## config.mk

```make
export PLATFORM = ihp-sg13g2
export DESIGN_NAME = uart_boot_loader_flat
export DESIGN_NICKNAME = d
export VERILOG_FILES = /design/src/rtl/uart_boot_loader_if.sv /design/src/rtl/uart_boot_loader.sv /design/src/flat_wrapper.sv
export SDC_FILE = /design/constraint.sdc
export NUM_CORES = 1
export LEC_CHECK = 0
export ABC_AREA = 1
export BUFFER_PORTS_ARGS = -buffer_cell sg13g2_buf_2
export CAP_MARGIN = 20
export CORE_AREA = 24 24 135 248
export DETAILED_ROUTE_END_ITERATION = 12
export DIE_AREA = 0 0 159 272
export GPL_ROUTABILITY_DRIVEN = 0
export GPL_TIMING_DRIVEN = 0
export PLACE_DENSITY_LB_ADDON = 0.15
export SYNTH_ARGS = -nofsm -noshare
export SYNTH_HDL_FRONTEND = slang
export SYNTH_SLANG_ARGS = --single-unit
```

## constraint.sdc

```tcl
create_clock -name sysclk -period 3.4 [get_ports sysclk]
set_clock_uncertainty 0.05 [all_clocks]
set_input_delay 0.34 -clock sysclk [delete_from_list [all_inputs] [get_ports sysclk]]
set_output_delay 0.34 -clock sysclk [all_outputs]
set_load 0.05 [all_outputs]
```

## src/rtl/uart_boot_loader_if.sv

```systemverilog
// Data-memory write port driven by the UART boot loader.
// The master drives address, data and strobe; the memory side observes them.
interface uart_boot_loader_if;
  logic [23:0] waddr;
  logic [23:0] wdata;
  logic        wen;

  modport master (output waddr, output wdata, output wen);
  modport slave  (input  waddr, input  wdata, input  wen);
endinterface

```

## src/rtl/uart_boot_loader.sv

```systemverilog
// UART 8N1 boot loader: receives a length header followed by 24-bit words and
// writes them to consecutive memory addresses, holding the processor in reset until done.
module uart_boot_loader #(
  parameter int unsigned CLKS_PER_BIT = 868,
  parameter int unsigned WORDS        = 2048
) (
  input  logic                 sysclk,
  input  logic                 rst,
  input  logic                 rxd,
  uart_boot_loader_if.master   wr,
  output logic                 proc_rst,
  output logic                 done,
  output logic                 err
);

  localparam int unsigned CW        = $clog2(CLKS_PER_BIT);
  localparam logic [CW-1:0] HALF_LAST = CW'(CLKS_PER_BIT / 2 - 1);
  localparam logic [CW-1:0] BIT_LAST  = CW'(CLKS_PER_BIT - 1);
  localparam logic [23:0]   MAX_LEN   = 24'(WORDS);

  typedef enum logic [1:0] {R_IDLE, R_START, R_DATA, R_STOP} rx_state_e;
  typedef enum logic [1:0] {L_HDR, L_LOAD, L_DONE, L_ERR} ld_state_e;

  logic [1:0]    sync_q;
  logic          line_prev_q;
  rx_state_e     rx_st_q;
  logic [CW-1:0] cnt_q;
  logic [2:0]    bit_q;
  logic [7:0]    sh_q;
  logic [1:0]    bcnt_q;
  logic [15:0]   part_q;
  ld_state_e     ld_st_q;
  logic [23:0]   len_q;
  logic [23:0]   waddr_q;
  logic [23:0]   wdata_q;
  logic          wen_q;
  logic          proc_rst_q;
  logic          done_q;
  logic          err_q;

  logic          rx_line;
  logic          stop_tick_c;
  logic          byte_ok_c;
  logic          frame_err_c;
  logic [23:0]   word_c;

  assign rx_line     = sync_q[1];
  assign stop_tick_c = (rx_st_q == R_STOP) && (cnt_q == BIT_LAST);
  assign byte_ok_c   = stop_tick_c && rx_line;
  assign frame_err_c = stop_tick_c && !rx_line;
  assign word_c      = {sh_q, part_q};

  // Synchronizer resets low so a line held low across reset release never looks like an edge.
  always_ff @(posedge sysclk or posedge rst) begin
    if (rst) begin
      sync_q      <= 2'b00;
      line_prev_q <= 1'b0;
      rx_st_q     <= R_IDLE;
      cnt_q       <= '0;
      bit_q       <= 3'd0;
      sh_q        <= 8'd0;
      bcnt_q      <= 2'd0;
      part_q      <= 16'd0;
      ld_st_q     <= L_HDR;
      len_q       <= 24'd0;
      waddr_q     <= 24'd0;
      wdata_q     <= 24'd0;
      wen_q       <= 1'b0;
      proc_rst_q  <= 1'b1;
      done_q      <= 1'b0;
      err_q       <= 1'b0;
    end else begin
      sync_q      <= {sync_q[0], rxd};
      line_prev_q <= rx_line;
      wen_q       <= 1'b0;

      case (rx_st_q)
        R_IDLE: begin
          if (line_prev_q && !rx_line) begin
            rx_st_q <= R_START;
            cnt_q   <= '0;
          end
        end
        R_START: begin
          if (cnt_q == HALF_LAST) begin
            cnt_q   <= '0;
            bit_q   <= 3'd0;
            rx_st_q <= rx_line ? R_IDLE : R_DATA;
          end else begin
            cnt_q <= cnt_q + CW'(1);
          end
        end
        R_DATA: begin
          if (cnt_q == BIT_LAST) begin
            cnt_q <= '0;
            sh_q  <= {rx_line, sh_q[7:1]};
            bit_q <= bit_q + 3'd1;
            if (bit_q == 3'd7) rx_st_q <= R_STOP;
          end else begin
            cnt_q <= cnt_q + CW'(1);
          end
        end
        default: begin
          if (cnt_q == BIT_LAST) rx_st_q <= R_IDLE;
          else                   cnt_q   <= cnt_q + CW'(1);
        end
      endcase

      // Byte assembly and header/word handling while the load is still open.
      if (ld_st_q == L_HDR || ld_st_q == L_LOAD) begin
        if (frame_err_c) begin
          ld_st_q <= L_ERR;
          err_q   <= 1'b1;
        end else if (byte_ok_c) begin
          case (bcnt_q)
            2'd0: begin
              part_q[7:0] <= sh_q;
              bcnt_q      <= 2'd1;
            end
            2'd1: begin
              part_q[15:8] <= sh_q;
              bcnt_q       <= 2'd2;
            end
            default: begin
              bcnt_q <= 2'd0;
              if (ld_st_q == L_HDR) begin
                if (word_c == 24'd0 || word_c > MAX_LEN) begin
                  ld_st_q <= L_ERR;
                  err_q   <= 1'b1;
                end else begin
                  len_q   <= word_c;
                  waddr_q <= 24'd0;
                  ld_st_q <= L_LOAD;
                end
              end else begin
                wdata_q <= word_c;
                wen_q   <= 1'b1;
              end
            end
          endcase
        end
      end

      // Address advances after each write; the last write closes the load.
      if (wen_q) begin
        if (waddr_q == len_q - 24'd1) begin
          ld_st_q    <= L_DONE;
          done_q     <= 1'b1;
          proc_rst_q <= 1'b0;
        end else begin
          waddr_q <= waddr_q + 24'd1;
        end
      end
    end
  end

  assign wr.waddr = waddr_q;
  assign wr.wdata = wdata_q;
  assign wr.wen   = wen_q;
  assign proc_rst = proc_rst_q;
  assign done     = done_q;
  assign err      = err_q;

endmodule

```

## src/flat_wrapper.sv

```systemverilog
// flat-port wrapper written by rule: the top's interface ports become plain ports
module uart_boot_loader_flat 
#(
  parameter int unsigned CLKS_PER_BIT = 868,
  parameter int unsigned WORDS        = 2048
)
  (sysclk, rst, rxd, proc_rst, done, err, wr_waddr, wr_wdata, wr_wen);
  uart_boot_loader_if wr_i ();
  input  logic sysclk;
  input  logic rst;
  input  logic rxd;
  output logic proc_rst;
  output logic done;
  output logic err;
  output wire logic [$bits(wr_i.waddr)-1:0] wr_waddr;
  output wire logic [$bits(wr_i.wdata)-1:0] wr_wdata;
  output wire logic [$bits(wr_i.wen)-1:0] wr_wen;
  assign wr_waddr = wr_i.waddr;
  assign wr_wdata = wr_i.wdata;
  assign wr_wen = wr_i.wen;
  uart_boot_loader #(.CLKS_PER_BIT(CLKS_PER_BIT), .WORDS(WORDS)) u_core (.sysclk(sysclk), .rst(rst), .rxd(rxd), .wr(wr_i), .proc_rst(proc_rst), .done(done), .err(err));
endmodule
```

# Yosys cells after proc, flatten, opt, wreduce, memory -nomap -nowiden
# Cells that the tools add are included.
[totals] reg_bits=122 in_bits=3 out_inout_bits=52 word_cells=111
[classes] add_sub_neg=4 magnitude_cmp=1 eq_ne=15 mux=42 n_bitwise=4 n_reduce_logical=28
[ops] cell="two-way mux 24 bit" count=8
[ops] cell="two-way mux 10 bit" count=4
[ops] cell="case mux 10 bit (3 select lines)" count=1
[ops] cell="two-way mux 2 bit" count=14
[ops] cell="adder 24 x 1 -> 24 bit, second input constant" count=1
[ops] cell="equality test 24 bit" count=1
[ops] cell="greater-than comparator 24 x 12 -> 1 bit, second input constant" count=1
[ops] cell="logical NOT 24 bit" count=1
[ops] cell="subtractor 24 x 1 -> 24 bit, second input constant" count=1
[ops] cell="AND reduction 5 bit" count=3
[ops] cell="adder 10 x 1 -> 10 bit, second input constant" count=1
[ops] cell="equality test 10 bit, second input constant" count=1
[ops] cell="equality test 10 x 9 -> 1 bit, second input constant" count=1
[ops] cell="two-way mux 1 bit" count=10
[ops] cell="inequality test 2 x 1 -> 1 bit, second input constant" count=5
[ops] cell="AND reduction 4 bit" count=2
[ops] cell="nonzero test 2 bit" count=4
[ops] cell="equality test 2 x 1 -> 1 bit, second input constant" count=3
[ops] cell="logical NOT 2 bit" count=3
[ops] cell="two-way mux 3 bit" count=2
[ops] cell="case mux 2 bit (3 select lines)" count=1
[ops] cell="case mux 3 bit (2 select lines)" count=1
[ops] cell="AND reduction 2 bit" count=3
[ops] cell="AND reduction 3 bit" count=2
[ops] cell="12 further kinds" count=20

# Longest topological paths before layout
# Gate-level depths: netlist of the first run.
[logic_depth] word_depth=10 mapped_depth=27 depth_no_buf=25

# Worst setup path before layout of the first run
# OpenSTA, ideal clock, no wires.
[synth_timing] path_type="register -> register" from="register u_core.waddr_q[1] (netlist: u_core.wr.waddr[1])" to="register u_core.waddr_q[23] (netlist: u_core.wr.waddr[23])" setup_time_ns=0.119 arrival_time_ns=2.348 t_required_ns=3.231 setup_slack_ns=0.883 path_stages_with_launch=20 n_path_buf=0 period_less_slack_ns=2.517 cell_sequence="dfrbpq_1 > nand2_1 > nor3_1 > nand2_1 > nor2_1 > nand2_1 > nor3_1 > nand2_1 > nor2_1 > and2_1 > nand2_1 > inv_1 > nand2_1 > nor4_1 > nand2_1 > nor4_1 > and2_1 > nor2b_1 > nand3_1 > nand2_1"
[synth_between] elab_chain_cells=3 elab_cells_between_ends=4 classes_between="add/sub: 1; eq/ne: 1; mux: 2"
[synth_lines] item="start, declared" line_no="uart_boot_loader.sv:34" text="logic [23:0] waddr_q;"
[synth_lines] item="start signal, assigned" line_no="uart_boot_loader.sv:151" text="waddr_q <= waddr_q + 24'd1;"
[synth_lines] item="adder 24 x 1 -> 24 bit / equality test 24 bit (equally long branches)" line_no="uart_boot_loader.sv:151, uart_boot_loader.sv:146"
[synth_lines] item="two-way mux 24 bit *" line_no="uart_boot_loader.sv:146" text="if (waddr_q == len_q - 24'd1) begin"
[synth_lines] item="two-way mux 24 bit *" line_no="uart_boot_loader.sv:145" text="if (wen_q) begin"
# Mark *: on every way between the ends. The rest lies on a longest branch, timed or not.
# A chain may end at the register's enable or synchronous reset.

# Worst setup path after layout of the first run
[layout_timing] from="register u_core.len_q[1]" to="register u_core.waddr_q[12] (netlist: u_core.wr.waddr[12])"
[layout_between] elab_chain_cells=4
[layout_lines] item="start, declared" line_no="uart_boot_loader.sv:33" text="logic [23:0] len_q;"
[layout_lines] item="start signal, assigned" line_no="uart_boot_loader.sv:131" text="len_q <= word_c;"
[layout_lines] item="subtractor 24 x 1 -> 24 bit" line_no="uart_boot_loader.sv:146"
[layout_lines] item="equality test 24 bit" line_no="uart_boot_loader.sv:146"
[layout_lines] item="two-way mux 24 bit" line_no="uart_boot_loader.sv:146"
[layout_lines] item="two-way mux 24 bit" line_no="uart_boot_loader.sv:145"
# Every way passes these cells.

==> results of run 1 <==
final timing paths:
path / startpoint / end / slack, ns / cells after the start
setup / recovery: u_core.len_q[1]$_DFFE_PP0P_ / u_core.wr.waddr[12]$_DFF_PP0_ / 0.20 / 27
hold / removal: u_core.sync_q[0]$_DFF_PP0_ / u_core.sync_q[1]$_DFF_PP0_ / 0.14 / 0
setup reg to reg: u_core.len_q[1]$_DFFE_PP0P_ / u_core.wr.waddr[12]$_DFF_PP0_ / 0.20 / 27
hold reg to reg: u_core.sync_q[0]$_DFF_PP0_ / u_core.sync_q[1]$_DFF_PP0_ / 0.14 / 0
max in group asynchronous: rst / u_core.part_q[14]$_DFFE_PP0P_ / 2.22 / 6
min in group asynchronous: rst / u_core.sh_q[7]$_DFFE_PP0P_ / 0.46 / 4
power by group through the flow:
stage,combinational [uW],clock [uW],sequential [uW]
4_1_cts,132,1960,2010
5_1_grt,152,2040,2010
3_3_place_gp,120,0,2030
6_report,131,1950,2010
3_5_place_dp,130,0,2020
2_1_floorplan,95.4,0,2030
registers in the layout, summed over array words and instances (netlist names), 2 cells and up:
| name | flops |
|---|---|
| u_core.bit_q | 3 |
| u_core.part_q | 16 |
| u_core.wr.wdata | 24 |
| u_core.sync_q | 2 |
| u_core.sh_q | 8 |
| u_core.len_q | 24 |
| u_core.rx_st_q | 2 |
| u_core.cnt_q | 10 |
| u_core.wr.waddr | 24 |
| u_core.bcnt_q | 2 |
| u_core.ld_st_q | 2 |
worst reg2reg max path: cells and delay by family (launching register included):
family | cells | stage delay (ns)
AOI/OAI and AO/OA | 1 | 0.07
DFF | 1 | 0.21
and+or+nand+nor | 17 | 1.77
buffers and inverters | 9 | 0.98
stage by stage:
| stage | utilization [%] | total power [uW] | TNS (ns) | hold slack [ns] |
|---|---|---|---|---|
| after floorplan | - | 2120 | 0 | 0.134 |
| after global placement | 46.6 | 2150 | -11.69 | 0.134 |
| after detailed placement | 47.8 | 2150 | -7.87 | 0.136 |
| after CTS | 54.4 | 4100 | 0 | 0.143 |
| after global routing | 54.6 | 4200 | -0.0159 | 0.146 |
| final | 54.6 | 4080 | 0 | 0.141 |
metal layers:
| layer | track usage (%) | vias up | routed length, um |
|---|---|---|---|
| Metal5 | 0 | - | 3 |
| Metal2 | 20.4 | 2395 | 12900 |
| Metal1 | - | 2723 | - |
| Metal4 | 0.388 | 2 | 1340 |
| Metal3 | 9.10 | 170 | 8270 |
timing repair:
action	in CTS	in global routing
hold buffers	1	0
hold endpoints to repair	1	0
pin swaps	3	8
setup buffers	5	4
resized for setup	1	7
endpoints found under the setup margin	24	19
synthesized netlist by cell type:
cell type,number
dfrbpq_1,122
nor2_2,2
nand2_1,163
nor4_1,6
nand4_1,26
a221oi_1,2
nor2_1,53
buf_4,2
nor3_2,3
nand2_2,2
nand2b_1,4
xnor2_1,20
nor2b_1,9
inv_1,93
nor3_1,23
a21oi_1,32
buf_1,19
nand3_1,42
buf_8,1
or2_1,1
and2_1,3
a22oi_1,1
o21ai_1,60
inv_2,2
mux2_1,12
a21o_1,1
layout make-up:
class | count | area [sq um]
Timing Repair Buffer | 105 | 898
Inverter | 95 | 521
Multi-Input combinational cell | 465 | 4160
Sequential cell | 122 | 5980
Fill cell | 1332 | 11000
Buffer | 22 | 191
Clock inverter | 6 | 32.7
Clock buffer | 49 | 1500
logic make-up (layout without fill, tap and decap cells):
logic type      Yosys count  in the layout  synth area share, %
compound gates           96             96                 8.19
xor+xnor                 20             20                 2.68
buf+inv                 117            277                 6.56
flops                   122            122                 55.2
mux                      12             12                 2.01
simple gates            337            337                 25.4
==> results.sh, run 1 <==
export IMPL_clk_root_buffer_cell="buf_8"
export IMPL_outcome="finished with violations"
export IMPL_endpoint_kind="register"
export IMPL_wl_per_cell_um=26.0
export IMPL_fin_area_sq_um=13300
export IMPL_power_leakage_uw=0.773
export IMPL_clk_latency_ns=0.36
export IMPL_drt_total_wl_mm=22.5
export IMPL_h_tree_depth=5
export IMPL_final_common_cell="nand2_1"
export IMPL_die_x_um=159
export IMPL_tightest_slew_ns=0.341
export IMPL_grt_max_degree=17
export IMPL_cts_tree="built"
export IMPL_vias_per_cell=6.12
export IMPL_syn_cell_area_sq_um=10800
export IMPL_area_delta_synth_final_pct=22.6
export IMPL_hp_class="reg2reg"
export IMPL_p_seq_share_pct=49.1
export IMPL_post_place_ws_ns=-0.444
export IMPL_slew_viol_final=0
export IMPL_start_util_pct=44.6
export IMPL_crit_path_max_incr_delay_ns=0.21
export IMPL_stdcell_count=864
export IMPL_synthCells=704
export IMPL_internal_power_uw=3420
export IMPL_cp_slowest_cell="dfrbpq_1"
export IMPL_synth_seq_cells=122
export IMPL_ys_types=26
export IMPL_worstSetupPathType="reg2reg"
export IMPL_grt_pass1_wl_mm=34.5
export IMPL_synth_area_leaders="dfrbpq_1 55%, nand2_1 11%, o21ai_1 5.0%"
export IMPL_switchingPower_uw=660
export IMPL_synth_warning_count=1
export IMPL_path_clk_slew_ns=0.02
export IMPL_violations="max-fanout violations"
export IMPL_port_buffers=54
export IMPL_p_per_area_nw_per_um2=308
export IMPL_grt_overflow_total=0
export IMPL_path_buf_inv=9
export IMPL_pwr_share_clk_pct=47.7
export IMPL_grt_total_usage_pct=7.10
export IMPL_die_y_um=272
export IMPL_ir_worst_vdd_mv=8.61
export IMPL_grt_pass1_vias=5027
export IMPL_synth_top_area_share_pct=55.2
export IMPL_worstPathMaxFanout=8
export IMPL_switching_share_pct=16.2
export IMPL_syn_mean_instance_area_sq_um=15.4
export IMPL_drtPass1Iterations=4
export IMPL_mostFrequentLayoutCells="163 x nand2_1, 121 x dfrbpq_1, 99 x inv_1"
export IMPL_startpoint_type="register"
export IMPL_post_route_period_util_pct=94.3
export IMPL_crit_family="simple AND/OR/NAND/NOR gates"
export IMPL_ioPinCount=55
export IMPL_numCtsBuffers=49
export IMPL_drv_fanout=1
export IMPL_postRouteAntennaNets=0
export IMPL_ys_seq_area_share_pct=55.2
export IMPL_worst_ep_required_time_ns=3.60
export IMPL_netlist_top_cell_by_area="dfrbpq_1"
export IMPL_layout_nets=863
export IMPL_max_freq_mhz=312
export IMPL_core_area_sq_um=24300
export IMPL_cts_sinks=122
export IMPL_syn_nets=707
export IMPL_drive_gt1_share_pct=14.4
export IMPL_tapCellCount=0
export IMPL_post_route_min_period_ns=3.20
export IMPL_comb_power_share_pct=3.2
export IMPL_grt_antenna_before_repair=0
export IMPL_dieArea_sq_um=43200
export IMPL_vias=5290
export IMPL_finalHoldViolCount=0
export IMPL_clockBufferDepth=3
export IMPL_post_dp_cell_area_sq_um=11600
export IMPL_slew_headroom_pct=86.4
export IMPL_cap_violations=0
export IMPL_n_antenna_cell=0
export IMPL_worst_ep_arrival_time_ns=3.40
export IMPL_dp_hpwl_mm=17.3
export IMPL_drc=0
export IMPL_dp_cells=799
export IMPL_setup_violations=0
export IMPL_initialDrtViolationCount=405
export IMPL_rows=58
export IMPL_setup_ws_ns=0.195
Note: power is estimated with default switching activity, not from simulation.
==> inputs of run 2 (changes only) <==
--- a/config.mk
+++ b/config.mk
@@ -8,9 +8,9 @@
 export ABC_AREA = 1
 export BUFFER_PORTS_ARGS = -buffer_cell sg13g2_buf_2
 export CAP_MARGIN = 20
-export CORE_AREA = 24 24 135 248
+export CORE_AREA = 24 24 143 264
 export DETAILED_ROUTE_END_ITERATION = 12
-export DIE_AREA = 0 0 159 272
+export DIE_AREA = 0 0 167 288
 export GPL_ROUTABILITY_DRIVEN = 0
 export GPL_TIMING_DRIVEN = 0
 export PLACE_DENSITY_LB_ADDON = 0.15
==> run 2 against run 1 <==
Against the previous run:
- the run still ends with max-fanout violations unresolved
- count of clock-buffer cells in the layout unchanged
- die area grew 11%
- setup slack improved by 0.13 ns
- sequential cell count is the same
- wire length increased by 3.7%
- total power increased by 0.16%
- global-route usage decreased by 0.47 points
- critical path type unchanged
- critical endpoint is now u_core.wr.waddr[19]$_DFF_PP0_
==> results.sh, run 2 (synthesis results as in run 1) <==
export IMPL_grt_antenna_before_repair=0
export IMPL_post_dp_cell_area_sq_um=11600
export IMPL_whs_ns=0.142
export IMPL_grt_max_degree=17
export IMPL_ir_worst_vdd_mv=8.51
export IMPL_grt_overflow_total=0
export IMPL_worstSetupPathType="reg2reg"
export IMPL_mostFrequentLayoutCells="163 x nand2_1, 120 x dfrbpq_1, 99 x inv_1"
export IMPL_rows=62
export IMPL_setup_violations=0
export IMPL_worstPathMaxFanout=8
export IMPL_drc=0
export IMPL_initialDrtViolationCount=311
export IMPL_dieArea_sq_um=48100
export IMPL_startpoint_type="register"
export IMPL_wl_per_cell_um=26.9
export IMPL_vias=5252
export IMPL_port_buffers=54
export IMPL_clk_root_buffer_cell="buf_8"
export IMPL_slew_viol_final=0
export IMPL_fin_total_pwr_uw=4090
export IMPL_tapCellCount=0
export IMPL_slew_headroom_pct=86.5
export IMPL_core_area_sq_um=27800
export IMPL_start_util_pct=39.0
export IMPL_cts_sinks=122
export IMPL_rsz0062_at_grt="false"
export IMPL_endpoint_kind="register"
export IMPL_grt_pass1_vias=5169
export IMPL_outcome="finished with violations"
export IMPL_grt_pass1_wl_mm=36.2
export IMPL_grt_total_usage_pct=6.63
export IMPL_post_route_period_util_pct=90.6
export IMPL_die_y_um=288
export IMPL_die_x_um=167
export IMPL_setup_ws_ns=0.320
export IMPL_post_route_min_period_ns=3.08
export IMPL_max_freq_mhz=325
export IMPL_ioPinCount=55
export IMPL_numCtsBuffers=49
export IMPL_layout_nets=865
export IMPL_postRouteAntennaNets=0
export IMPL_clockBufferDepth=3
export IMPL_dp_hpwl_mm=18.0
export IMPL_drtPass1Iterations=5
export IMPL_h_tree_depth=5
export IMPL_drv_fanout=1
export IMPL_violations="max-fanout violations"
export IMPL_fillers=1652
export IMPL_vias_per_cell=6.06
export IMPL_clk_latency_ns=0.37
export IMPL_worst_ep_arrival_time_ns=3.27
export IMPL_cts_tree="built"
export IMPL_finalHoldViolCount=0
export IMPL_p_per_area_nw_per_um2=308
export IMPL_final_common_cell="nand2_1"
export IMPL_worst_ep_required_time_ns=3.59
export IMPL_area_delta_synth_final_pct=22.8
export IMPL_post_place_ws_ns=-0.465
export IMPL_cap_violations=0
export IMPL_n_antenna_cell=0
export IMPL_tightest_slew_ns=0.339
export IMPL_power_leakage_uw=0.980
export IMPL_drive_gt1_share_pct=14.3
export IMPL_fin_area_sq_um=13300
export IMPL_path_clk_slew_ns=0.02
export IMPL_drt_total_wl_mm=23.3
export IMPL_hp_class="reg2reg"
==> run 2: cell types whose count changed in the layout (fill, tap and decap cells not counted), sizes merged <==
cell and change:
buf +2
==> run 2: path summary, 6_finish.rpt <==
path                                                  start                              to  slack (ns)  depth (start not counted)
worst max-delay path            u_core.len_q[1]$_DFFE_PP0P_   u_core.wr.waddr[19]$_DFF_PP0_        0.32                         24
max in group asynchronous                               rst   u_core.part_q[13]$_DFFE_PP0P_        2.22                          6
min in group asynchronous                               rst  u_core.wr.wdata[6]$_DFFE_PP0P_        0.36                          3
worst min-delay path             u_core.sync_q[0]$_DFF_PP0_      u_core.sync_q[1]$_DFF_PP0_        0.14                          0
worst max register to register  u_core.len_q[1]$_DFFE_PP0P_   u_core.wr.waddr[19]$_DFF_PP0_        0.32                         24
worst min register to register   u_core.sync_q[0]$_DFF_PP0_      u_core.sync_q[1]$_DFF_PP0_        0.14                          0
==> run 2: cell type report <==
class / instances / area, sq um / share of cell area, %
timing repair buffer: 107 / 916 / 6.89
inverter: 95 / 521 / 3.91
buffer: 22 / 191 / 1.43
multi-input combinational: 465 / 4160 / 31.3
clock inverter: 6 / 32.7 / 0.245
sequential: 122 / 5980 / 45.0
clock buffer: 49 / 1500 / 11.3
==> run 2: repair_timing <==
action	4_1_cts	5_1_grt
hold buffers	0	1
hold endpoints to repair	0	1
setup buffers	5	7
pin swaps	4	8
gates resized for setup	2	8
cloned	0	0
setup endpoints to repair	24	23
==> run 2: metal layers <==
| metal | up-vias | wire [um] | track usage (%) |
|---|---|---|---|
| Metal5 | - | 0 | 0 |
| Metal4 | 0 | 1000 | 0.137 |
| Metal3 | 149 | 8490 | 8.48 |
| Metal2 | 2380 | 13800 | 19.1 |
| Metal1 | 2723 | - | - |
==> run 2: per-stage QoR <==
stage / std cells / utilization, % / TNS (ns)
detailed placement: 798 / 41.8 / -8.53
CTS: 858 / 47.5 / 0
finish: 866 / 47.9 / 0
floorplan: 704 / - / 0
global placement: 758 / 40.8 / -14.39
global route: 866 / 47.9 / 0
==> run 2: report_power, final <==
group	switching, uW	total [uW]	internal [uW]
Clock	554	1950	1400
Sequential	17.8	2010	1990
Combinational	95.4	133	37.8
==> run 2: critical path, cell delays in order (launching register included) <==
cell,delay (ns)
dfrbpq_2,0.20
nor2_2,0.08
nand4_1,0.17
nor3_2,0.18
nand4_1,0.12
buf_2,0.12
nor3_2,0.15
nand4_1,0.17
nor3_2,0.16
nand4_1,0.13
buf_4,0.12
nor3_1,0.13
a21oi_1,0.10
nor3_1,0.13
nand4_1,0.12
buf_4,0.11
buf_4,0.11
nand2_2,0.04
buf_8,0.08
buf_4,0.12
nand2_2,0.08
buf_4,0.10
buf_4,0.10
nand2_1,0.04
a21oi_1,0.05
